--- src/rtl/seg_scan_4digit.sv ---
// rtl/seg_scan_4digit.sv - multiplexed 4-digit BCD seven-segment scanner with frame-synchronous update
// Optional build macro: LEADING_ZERO_BLANK_EN (blank leading zeros of the upper three digits).
module seg_scan_4digit #(
    parameter int unsigned DIV_CNT   = 100000,
    parameter int unsigned BLANK_CYC = 16
) (
    input  logic        clk,
    input  logic        rst,
    input  logic [15:0] bcd_in,
    input  logic        bcd_valid,
    output logic [3:0]  an,
    output logic [6:0]  seg,
    output logic        dp,
    output logic        frame_done
);

    localparam int unsigned     CNT_W     = (DIV_CNT > 1) ? $clog2(DIV_CNT) : 1;
    localparam logic [CNT_W-1:0] CNT_LAST  = CNT_W'(DIV_CNT - 1);
    localparam logic [CNT_W-1:0] CNT_BLANK = CNT_W'(BLANK_CYC);
    localparam logic [CNT_W-1:0] CNT_ONE   = CNT_W'(1);

    localparam logic [6:0] SEG_OFF  = 7'b1111111;
    localparam logic [6:0] SEG_DASH = 7'b0111111;

    // Timing state: prescaler and slot index (0 = units ... 3 = thousands)
    logic [CNT_W-1:0] cnt_q, cnt_d;
    logic [1:0]       idx_q, idx_d;

    // Value path: shadow capture, pending flag, frame-stable display value
    logic [15:0]      shadow_q, shadow_d;
    logic [15:0]      disp_q, disp_d;
    logic             pending_q, pending_d;

    // Registered pin drivers
    logic [3:0]       an_q, an_d;
    logic [6:0]       seg_q, seg_d;
    logic             fd_q, fd_d;

    logic             slot_wrap;
    logic             frame_wrap;
    logic             ghost_blank;
    logic             lz_blank;
    logic [3:0]       cur_digit;

    // BCD to active-low gfedcba; anything above 9 shows a dash
    function automatic logic [6:0] seg_decode(input logic [3:0] d);
        logic [6:0] s;
        case (d)
            4'd0:    s = 7'b1000000;
            4'd1:    s = 7'b1111001;
            4'd2:    s = 7'b0100100;
            4'd3:    s = 7'b0110000;
            4'd4:    s = 7'b0011001;
            4'd5:    s = 7'b0010010;
            4'd6:    s = 7'b0000010;
            4'd7:    s = 7'b1111000;
            4'd8:    s = 7'b0000000;
            4'd9:    s = 7'b0010000;
            default: s = SEG_DASH;
        endcase
        return s;
    endfunction

    // Slot and frame boundary detection
    always_comb begin
        slot_wrap  = (cnt_q == CNT_LAST);
        frame_wrap = slot_wrap && (idx_q == 2'd3);
    end

    // Prescaler and slot index advance
    always_comb begin
        cnt_d = cnt_q;
        idx_d = idx_q;
        if (slot_wrap) begin
            cnt_d = '0;
            idx_d = idx_q + 2'd1;
        end else begin
            cnt_d = cnt_q + CNT_ONE;
        end
    end

    // Capture into the shadow at any time; promote to the display only at a frame boundary
    always_comb begin
        shadow_d  = shadow_q;
        disp_d    = disp_q;
        pending_d = pending_q;
        if (bcd_valid) begin
            shadow_d = bcd_in;
        end
        if (frame_wrap) begin
            // A strobe landing on the boundary edge is the newest value, so it bypasses the shadow
            if (bcd_valid) begin
                disp_d = bcd_in;
            end else if (pending_q) begin
                disp_d = shadow_q;
            end
            pending_d = 1'b0;
        end else if (bcd_valid) begin
            pending_d = 1'b1;
        end
    end

    // Select the digit belonging to the active slot
    always_comb begin
        cur_digit = disp_q[3:0];
        case (idx_q)
            2'd0:    cur_digit = disp_q[3:0];
            2'd1:    cur_digit = disp_q[7:4];
            2'd2:    cur_digit = disp_q[11:8];
            default: cur_digit = disp_q[15:12];
        endcase
    end

`ifdef LEADING_ZERO_BLANK_EN
    // A digit is a leading zero when it and every more-significant digit are zero; units always shows
    always_comb begin
        lz_blank = 1'b0;
        case (idx_q)
            2'd3:    lz_blank = (disp_q[15:12] == 4'd0);
            2'd2:    lz_blank = (disp_q[15:8] == 8'd0);
            2'd1:    lz_blank = (disp_q[15:4] == 12'd0);
            default: lz_blank = 1'b0;
        endcase
    end
`else
    // Every digit is shown, leading zeros included
    always_comb begin
        lz_blank = 1'b0;
    end
`endif

    // Next values for the pin registers, one clock behind the scan state
    always_comb begin
        ghost_blank = (cnt_q < CNT_BLANK);
        an_d        = 4'b1111;
        seg_d       = SEG_OFF;
        fd_d        = frame_wrap;
        if (!ghost_blank) begin
            an_d  = ~(4'b0001 << idx_q);
            seg_d = lz_blank ? SEG_OFF : seg_decode(cur_digit);
        end
    end

    // All state and pin registers, synchronous reset drops any pending capture
    always_ff @(posedge clk) begin
        if (rst) begin
            cnt_q     <= '0;
            idx_q     <= 2'd0;
            shadow_q  <= 16'h0000;
            disp_q    <= 16'h0000;
            pending_q <= 1'b0;
            an_q      <= 4'b1111;
            seg_q     <= SEG_OFF;
            fd_q      <= 1'b0;
        end else begin
            cnt_q     <= cnt_d;
            idx_q     <= idx_d;
            shadow_q  <= shadow_d;
            disp_q    <= disp_d;
            pending_q <= pending_d;
            an_q      <= an_d;
            seg_q     <= seg_d;
            fd_q      <= fd_d;
        end
    end

    assign an         = an_q;
    assign seg        = seg_q;
    assign frame_done = fd_q;
    assign dp         = 1'b1;

endmodule

--- config.mk ---
export PLATFORM = ihp-sg13g2
export DESIGN_NAME = seg_scan_4digit
export DESIGN_NICKNAME = d
export VERILOG_FILES = /design/src/rtl/seg_scan_4digit.sv
export SDC_FILE = /design/constraint.sdc
export NUM_CORES = 1
export LEC_CHECK = 0
export ABC_CLOCK_PERIOD_IN_PS = 1700
export BUFFER_PORTS_ARGS = -buffer_cell sg13g2_buf_2
export CORE_MARGIN = 22
export CORE_UTILIZATION = 46
export CTS_BUF_LIST = sg13g2_buf_2
export DETAILED_ROUTE_END_ITERATION = 10
export GPL_TIMING_DRIVEN = 0
export MAX_ROUTING_LAYER = Metal4
export PLACE_DENSITY = 0.69
export SETUP_SLACK_MARGIN = 0.2
export SKIP_CTS_REPAIR_TIMING = 1
export SYNTH_ARGS = -nofsm -noshare
export SYNTH_HDL_FRONTEND = slang
export SYNTH_SLANG_ARGS = --single-unit
--- constraint.sdc ---
create_clock -name clk -period 1.7 [get_ports clk]
set_input_delay 0 -clock clk [delete_from_list [all_inputs] [get_ports clk]]
set_output_delay 0 -clock clk [all_outputs]
set_load 0.1 [all_outputs]
==> summary.txt, run 1 <==
Clock tree
  • Longest Clk Path Bufs: 2
  • CTS sink cnt: 64
  • Root Driver: buf_2
  • CTS buffer count: 17
  • H-tree levels: 4
  • CTS tree: built
  • Clk Latency, worst-skew pair: 0.32 ns
  • Clock-pin slew on the worst setup and hold paths: 0.06 ns

STA
  • Final min period: 1.43 ns
  • Slew margin rel.: 91.1%
  • Final hold viol count: 0
  • Fin Hold WS: 0.253 ns
  • Worst slew pin tran: 0.223 ns
  • Fin crit share: 84.1%
  • PnR worst setup slack: 0.270 ns
  • Worst clock skew: 0.00933 ns
  • RSZ-0062 raised after global routing: no
  • Fmax: 699 MHz
  • Total negative slack: 0 ns
  • Max-fanout violation count: 1
  • Slew Limit Fails: 0
  • Final Setup Violations: 0

Place
  • Number of port buffers: 29
  • Detail Placement HPWL: 6560 um
  • Final RePlAce weighted congestion: 0.620
  • Post-place setup slack: -0.103 ns
  • Placed cells: 381

Power and ir drop
  • Power per cell area: 391 nW/um^2
  • Power Total: 2.66 mW
  • Leak: 313 nW
  • Worst ir drop on vdd: 3930 uV

Synth
  • Distinct cells, synth: 32
  • Ys flop type: dfrbpq_1
  • Syn Area/Cell: 19.5 um^2
  • Synthesized instance count: 275
  • Sequential area share after synthesis: 58.4%
  • Synth Register Bits: 64
  • Yosys warnings: 1
  • Synthesized area: 5370 um^2

Worst setup path
  • Worst Path Max Fanout: 8
  • Worst setup path category: register to register
  • WP data required: 1.90 ns
  • CP arrival: 1.63 ns
  • Worst setup EP type: register
  • Startpoint Class: register

Status
  • Status: finished, violations left
  • Failing checks: max-fanout violations

GRT
  • Initial antenna violation count: 0
  • Vias in the first global route: 2221
  • Overflow after GRT: 0
  • First-pass GRT wire length: 13600 um
  • GRT Overall Usage: 7.32%
  • Pin count of the biggest net entering global routing: 17

Die
  • Starting density of the core: 47.2%
  • # Taps: 0
  • I/O pin count: 32
  • Core footprint: 11400 um^2
  • Die height: 152 um
  • Die width: 152 um
  • Total die area: 23100 um^2
  • Cell Rows: 28

Detailed routing
  • Top sig layer: Metal4
  • ANT nets after route: 0
  • Wl on Metal2: 4910 um
  • Drt total wl: 8740 um
  • DR WL/cell: 20.4 um
  • First-pass DRT Iterations: 4
  • Via density: 5.17
  • Initial DRC Count: 81
  • Metal4 wire len: 190 um
  • Routed wl Metal3: 3650 um
  • Vias: 2217
  • Residual DRC: 0

Run
  • Maxcap violations: 0

Finish
  • # diodes: 0
  • Area grow syn2layout: 26.8%
  • Non-Filler Instances: 429
  • Fill cells: 634
  • Total Nets Final: 450
  • Share of cells above drive strength 1: 15.2%

Min path
  • Worst min-delay path category: primary input to register
## through the flow
| stage | util, % | instance area (um^2) |
|---|---|---|
| CTS | 55.8 | 6350 |
| global route | 59.8 | 6810 |
| detailed placement | 54.4 | 6190 |
| floorplan | - | 5840 |
| finish | 59.8 | 6810 |
| global placement | 53.6 | 6100 |
## critical path, cell delays in order, from the launching register on
cell and delay [ns]:
dfrbpq_2 0.21, and2_2 0.13, nand4_1 0.12, or3_1 0.18, buf_4 0.09, nor3_2 0.20, buf_8 0.14, buf_8 0.09
mux2_1 0.16
## layout make-up
type,count,area (um^2),area share (%)
Sequential cell,64,3150,46.3
Clock buffer,17,154,2.26
Inverter,6,32.7,0.480
Buffer,15,134,1.97
Tie cell,65,472,6.93
Timing Repair Buffer,73,798,11.7
Multi-Input combinational cell,189,2070,30.3
## cell usage after synthesis (6+ instances only)
master	instances	area (um^2)
dfrbpq_1	64	3140
nand2_1	29	210
nor2_1	23	167
nand2b_1	21	191
a21oi_1	18	163
nor2b_1	18	163
mux2_1	16	290
buf_1	13	94.3
xor2_1	12	174
nand4_1	7	76.2
o21ai_1	7	63.5
inv_1	6	32.7
xnor2_1	6	87.1
## power by group
group | switching (mW) | internal, mW | total (mW)
Clock | 0.314 | 0.193 | 0.508
Combinational | 0.0634 | 0.0593 | 0.123
Sequential | 0.00767 | 2.02 | 2.03
## sequential cells by signal (all words and copies together), names as in the netlist
| register | flops |
|---|---|
| seg | 7 |
| idx_q | 2 |
| frame_done | 1 |
| pending_q | 1 |
| cnt_q | 17 |
| an | 4 |
| disp_q | 16 |
| shadow_q | 16 |
## metal layers
metal | vias to the layer above | track usage, %
Metal5 | - | -
Metal4 | 0 | 0
Metal3 | 33 | 8.00
Metal2 | 968 | 13.7
Metal1 | 1216 | -
## final timing paths
check                           startpoint           to  slack [ns]  cells past startpoint
worst max-delay path             cnt_q[10]    disp_q[6]        0.27                      8
worst max register to register   cnt_q[10]    disp_q[6]        0.27                      8
worst min register to register    cnt_q[0]     cnt_q[0]        0.30                      1
worst min-delay path             bcd_in[3]  shadow_q[3]        0.25                      4
## layout by cell type, fill, tap and decap left out, drive strengths merged
cell / instances
nor3: 5
a21o: 1
mux4: 4
nand4: 7
mux2: 16
and2: 5
xnor2: 6
nand3: 5
a22oi: 1
a21oi: 18
dlygate4sd3: 22
or2: 1
or4: 1
or3: 1
dfrbpq: 64
xor2: 12
nand3b: 2
nor2: 23
inv: 6
nor2b: 18
tiehi: 65
nand2b: 21
buf: 83
and4: 2
nor4: 3
nand2: 30
o21ai: 7
## kinds of logic after synthesis
family / share of synthesized area [%]
compound gates: 4.66
other cells: 0.135
buf+inv: 3.07
mux: 8.24
simple gates: 20.6
flops: 58.4
xor+xnor: 4.86
(Power assumes the default switching activity.)
==> run 2, diff against run 1 <==
ABC_AREA = 1   (was unset)
ABC_CLOCK_PERIOD_IN_PS = 1200   (was 1700)
PLACE_DENSITY = 0.71   (was 0.69)
clock period = 1.2 ns   (was 1.7 ns; I/O delays follow)
==> run 2 against run 1 <==
The flow finishes with violations (max-fanout violations, negative setup slack). Synthesized cell count grew 29%. Clock skew increased by 0.0033 ns. Fmax is 10% lower. Sequential power increased by 41%. Worst hold slack worse by 0.18 ns. Routed wire length increased by 10%. Total power grew 53%. Die area grew 0.77%. Design area is 7.1% higher. Cell count grew 24%. Largest power group unchanged.
==> summary.txt, run 2 <==
Synth
  • Count leader, synth: inv_1
  • Distinct cells, synth: 22
  • Yosys top cell area share: 57.8%
  • Syn Area/Cell: 15.3 um^2
  • Ys flop type: dfrbpq_1
  • Post-synth top area cell: dfrbpq_1
  • Most frequent cells after synthesis: 79 x inv_1, 64 x dfrbpq_1, 64 x nor2_1
  • Synthesized area: 5430 um^2
  • Top cells by area, synth: dfrbpq_1 58%, nor2_1 8.6%, inv_1 7.9%, a21o_1 3.7%, nand2_1 3.6%
  • Synthesized instance count: 355
  • Synth Register Bits: 64
  • Sequential area share after synthesis: 57.8%
  • Yosys warnings: 1

Worst setup path
  • Worst setup EP type: register
  • CP arrival: 1.81 ns
  • Startpoint Class: register
  • Worst r2r src: cnt_q[0]
  • Worst path max stage delay: 0.21 ns
  • CP cell instances: nand2_2 -> nor3_2 -> nand4_1 -> nor3_2 -> nand4_1 -> buf_2 -> nor3_2 -> nand3_1 -> nand2_1 -> nor2b_2
  • CP dominant cell by count: nor3_2
  • Worst setup path category: register to register
  • WP data required: 1.41 ns
  • Worst Path Max Fanout: 4
  • Slowest-stage cell, CP: dfrbpq_2
  • Worst Reg-to-Reg Cells: 10
  • CP Launch Point: cnt_q[0]

STA
  • RSZ-0062 raised after global routing: yes
  • Worst slew pin tran: 0.218 ns
  • Fin crit share: 133%
  • Final min period: 1.60 ns
  • Slew Limit Fails: 0
  • Fmax: 626 MHz
  • Worst clock skew: 0.0126 ns
  • Final hold viol count: 0
  • Total negative slack: -7.82 ns
  • PnR worst setup slack: -0.398 ns
  • Max-fanout violation count: 1
  • Slew margin rel.: 91.3%
  • Final Setup Violations: 32

GRT
  • Pin count of the biggest net entering global routing: 17
  • Overflow after GRT: 0
  • GRT Overall Usage: 7.87%
  • First-pass GRT wire length: 14900 um
  • Vias in the first global route: 2583
  • Initial antenna violation count: 0

Detailed routing
  • Routed wl Metal3: 4040 um
  • Residual DRC: 0
  • DR WL/cell: 18.1 um
  • ANT nets after route: 0
  • Drt total wl: 9660 um
  • Via density: 4.87
  • Initial DRC Count: 178
  • Metal4 wire len: 166 um
  • First-pass DRT Iterations: 4
  • Vias: 2599
  • Wl on Metal2: 5460 um

Power and ir drop
  • Switching power of the nets: 628 uW
  • Sw Share: 15.4%
  • Power per cell area: 558 nW/um^2
  • Clk pwr share: 24.0%
  • Sequential Power Share: 70.5%
  • Pint: 3.45 mW
  • Logic gate share of total power: 5.5%
  • Leak: 297 nW
  • Worst ir drop on vdd: 6320 uV

Place
  • Detail Placement HPWL: 6890 um
  • Placed inst area: 6350 um^2
  • Number of port buffers: 28
  • Post-place setup slack: -0.430 ns
  • Final RePlAce weighted congestion: 0.608

Finish
  • Total Nets Final: 542
  • Sequential cell area: 3140 um^2
  • # diodes: 0
  • Registers with the most flip-flops: cnt_q (17), disp_q (16), shadow_q (16)
  • Commonest non-fill, non-tap cell in the layout: inv_1
  • Max reg flops: 17
  • Commonest non-fill, non-tap cells in the layout: 70 x inv_1, 65 x tiehi, 63 x buf_2
  • Area occupied by multi-input gates: 1870 um^2
  • Layout Utilization: 63.5%
  • Register name with the most flops: cnt_q
  • Area grow syn2layout: 34.4%
  • Fill cells: 614
  • Post-route cell area: 7300 um^2
  • Share of cells above drive strength 1: 21.0%

Die
  • Die width: 153 um
  • Total die area: 23300 um^2
  • Cell Rows: 28
  • Starting density of the core: 47.3%
  • I/O pin count: 32
  • # Taps: 0
  • Die height: 153 um
  • Core footprint: 11500 um^2

Clock tree
  • CTS sink cnt: 64
  • H-tree levels: 4
  • Root Driver: buf_2
  • CTS buffer count: 17
  • Clock-pin slew on the worst setup and hold paths: 0.06 ns
  • Longest Clk Path Bufs: 2
  • Clk Latency, worst-skew pair: 0.33 ns
  • CTS tree: built

Min path
  • Worst min-delay path category: primary input to register
  • Min-delay src: bcd_valid
  • Hold Path Cell Cnt: 5

Status
  • Status: finished, violations left
  • Failing checks: max-fanout violations, negative setup slack

Run
  • Maxcap violations: 0
[run 2: stage by stage]
stage	std cells	power [mW]	hold slack, ns
2_1_floorplan	419	3.03	0.180
3_3_place_gp	447	3.07	0.257
3_5_place_dp	457	3.09	0.263
4_1_cts	487	4.05	-0.0993
5_1_grt	534	4.22	0.0403
6_report	534	4.07	0.0696
[run 2: path summary, 6_finish.rpt]
check / to / slack (ns)
max: cnt_q[16] / -0.40
min: shadow_q[11] / 0.07
max reg2reg: cnt_q[16] / -0.40
min reg2reg: cnt_q[0] / 0.27
[run 2: power groups by stage]
stage | Combinational (mW) | Clock, mW | Sequential (mW)
6_report | 0.223 | 0.979 | 2.87
5_1_grt | 0.249 | 1.11 | 2.86
4_1_cts | 0.171 | 1.02 | 2.87
3_5_place_dp | 0.170 | 0 | 2.92
3_3_place_gp | 0.159 | 0 | 2.91
2_1_floorplan | 0.119 | 0 | 2.91
[run 2: cell families after synthesis]
| family | after synthesis | synth area share [%] |
|---|---|---|
| AO/OA/AOI/OAI | 57 | 10.8 |
| XOR/XNOR | 1 | 0.267 |
| buffers and inverters | 93 | 9.79 |
| flip-flops | 64 | 57.8 |
| other | 1 | 0.134 |
| AND/OR/NAND/NOR | 139 | 21.3 |
[run 2: per-layer routing]
layer,vias to the layer above,part of all wire [%],GRT usage (%)
Metal4,0,1.7,0
Metal1,1446,-,-
Metal5,-,0,-
Metal2,1119,57,14.3
Metal3,34,42,8.98
[run 2: critical path, delay by kind of cell (launching register included)]
family	cells	cell delay (ns)
buffers and inverters	1	0.11
and+or+nand+nor	9	1.17
DFF	1	0.21
[run 2: layout make-up]
| type | instances | area share [%] |
|---|---|---|
| plain buffers | 14 | 2.31 |
| clock buffers | 30 | 3.73 |
| inverters | 79 | 6.12 |
| multi-input cells | 197 | 25.6 |
| flip-flops and latches | 64 | 43.1 |
| tie cells | 65 | 6.47 |
| repair buffers | 85 | 12.6 |
==> run 3, diff against run 2 <==
CORE_UTILIZATION = 54   (was 46)
PLACE_DENSITY = 0.82   (was 0.71)
==> run 3 against run 2 <==
The run still ends with max-fanout violations, negative setup slack unresolved. Worst hold slack lost 0.021 ns. Clock power is essentially flat. Register-to-register slack worse by 0.08 ns. Core utilization up 15 points. Sequential power about the same. Clock skew up 0.0016 ns. Die area is 11% lower. Design area up 5.8%. Setup slack lost 0.084 ns. Flip-flop and latch count stayed put. First-iteration DRC count rose by 30%. Total power is 0.64% higher. Highest routed layer unchanged.
==> summary.txt, run 3 (synthesis results as in run 2) <==
Detailed routing
  • Drt total wl: 11700 um
  • ANT nets after route: 0
  • DR WL/cell: 21.3 um
  • Via density: 5.31
  • Residual DRC: 0
  • Wl on Metal2: 6590 um
  • Metal4 wire len: 714 um
  • Vias: 2900
  • Initial DRC Count: 231
  • Routed wl Metal3: 4350 um
  • First-pass DRT Iterations: 4

Finish
  • Commonest non-fill, non-tap cell in the layout: inv_1
  • Non-Filler Instances: 546
  • Registers with the most flip-flops: cnt_q (17), disp_q (16), shadow_q (16)
  • Share of cells above drive strength 1: 25.6%
  • Commonest non-fill, non-tap cells in the layout: 68 x inv_1, 65 x tiehi, 60 x buf_2
  • Fill cells: 391
  • # diodes: 0
  • Register name with the most flops: cnt_q
  • Total Nets Final: 554
  • Max reg flops: 17
  • Area grow syn2layout: 42.1%

Place
  • Number of port buffers: 28
  • Final RePlAce weighted congestion: 0.624
  • Post-place setup slack: -0.489 ns
  • Detail Placement HPWL: 6880 um
  • Placed cells: 457

Worst setup path
  • Worst setup path category: register to register
  • Startpoint Class: register
  • Worst r2r src: cnt_q[0]
  • Flop-to-flop setup slack: -0.48 ns
  • Worst setup EP type: register
  • Worst Reg-to-Reg Cells: 11
  • WP data required: 1.41 ns
  • Worst Path Max Fanout: 5
  • CP arrival: 1.89 ns
  • Reg2Reg Capture Point: cnt_q[16]

Clock tree
  • Longest Clk Path Bufs: 2
  • Clk Latency, worst-skew pair: 0.32 ns
  • CTS sink cnt: 64
  • Root Driver: buf_2
  • CTS buffer count: 17
  • Clock-pin slew on the worst setup and hold paths: 0.06 ns
  • H-tree levels: 4
  • CTS tree: built

STA
  • PnR worst setup slack: -0.482 ns
  • Slew margin rel.: 91.4%
  • Max-fanout violation count: 1
  • Total negative slack: -8.77 ns
  • Worst slew pin tran: 0.217 ns
  • Final Setup Violations: 32
  • Fin crit share: 140%
  • Final hold viol count: 0
  • Final min period: 1.68 ns
  • Worst clock skew: 0.0143 ns
  • Slew Limit Fails: 0
  • Fmax: 595 MHz
  • RSZ-0062 raised after global routing: yes

Die
  • Starting density of the core: 55.3%
  • # Taps: 0
  • I/O pin count: 32
  • Core footprint: 9810 um^2
  • Total die area: 20800 um^2
  • Die width: 144 um
  • Die height: 144 um
  • Cell Rows: 26

Min path
  • Min-delay src: rst
  • Hold endpoint: cnt_q[16]
  • Hold Path Cell Cnt: 4
  • Worst min-delay path category: primary input to register

GRT
  • Overflow after GRT: 0
  • GRT Overall Usage: 8.24%
  • Pin count of the biggest net entering global routing: 17
  • Vias in the first global route: 2478
  • First-pass GRT wire length: 14200 um
  • Initial antenna violation count: 0

Run
  • Maxcap violations: 0

Power and ir drop
  • Power per cell area: 531 nW/um^2
  • Power Total: 4.10 mW
  • Worst ir drop on vdd: 6550 uV
  • Leak: 186 nW

Status
  • Failing checks: max-fanout violations, negative setup slack
  • Status: finished, violations left
## run 3: cell count changes in the layout (fill, tap and decap cells not counted), sizes merged
cell	previous run	this run
dlygate4sd3	22	20
buf	107	121
## run 3: metal layers
| layer | global-route usage [%] | vias up | share of wire, % |
|---|---|---|---|
| Metal1 | - | 1469 | - |
| Metal2 | 15.5 | 1307 | 57 |
| Metal3 | 8.97 | 124 | 37 |
| Metal4 | 0 | 0 | 6.1 |
| Metal5 | - | - | 0 |
## run 3: critical path, stage by stage (launching register included)
cell,delay (ns)
dfrbpq_2,0.20
nand2_2,0.06
nor3_2,0.18
nand4_1,0.23
nor3_2,0.18
nand4_1,0.17
buf_4,0.12
nor3_2,0.11
buf_1,0.09
nand4_1,0.11
nand2_1,0.09
nor2b_2,0.04
## run 3: worst max-delay path by stage
stage                  start   endpoint  slack, ns
detailed placement  cnt_q[2]  cnt_q[16]      -0.49
floorplan           cnt_q[1]  cnt_q[16]      -0.17
CTS                 cnt_q[2]  cnt_q[16]      -0.51
global route        cnt_q[0]  cnt_q[16]      -0.64
global placement    cnt_q[0]  cnt_q[16]      -0.38
finish              cnt_q[0]  cnt_q[16]      -0.48
## run 3: per-stage QoR
stage / hold WS (ns) / utilization [%] / cell area, um^2
after floorplan: 0.180 / - / 6020
after global placement: 0.253 / 63.9 / 6270
after CTS: -0.0884 / 67.5 / 6620
after detailed placement: 0.261 / 64.7 / 6350
final: 0.0484 / 78.6 / 7720
after global routing: 0.0211 / 78.6 / 7720
## run 3: power by group
part	internal (mW)	switching [mW]	total, mW
clock	0.479	0.503	0.982
combinational	0.112	0.135	0.246
sequential	2.86	0.00867	2.87
## run 3: final cells by class
cell class	instances	area, um^2	area share, %
flip-flops and latches	64	3150	40.8
multi-input cells	197	1990	25.8
repair buffers	97	1130	14.7
tie cells	65	472	6.11
inverters	79	468	6.07
clock buffers	30	272	3.53
plain buffers	14	227	2.94
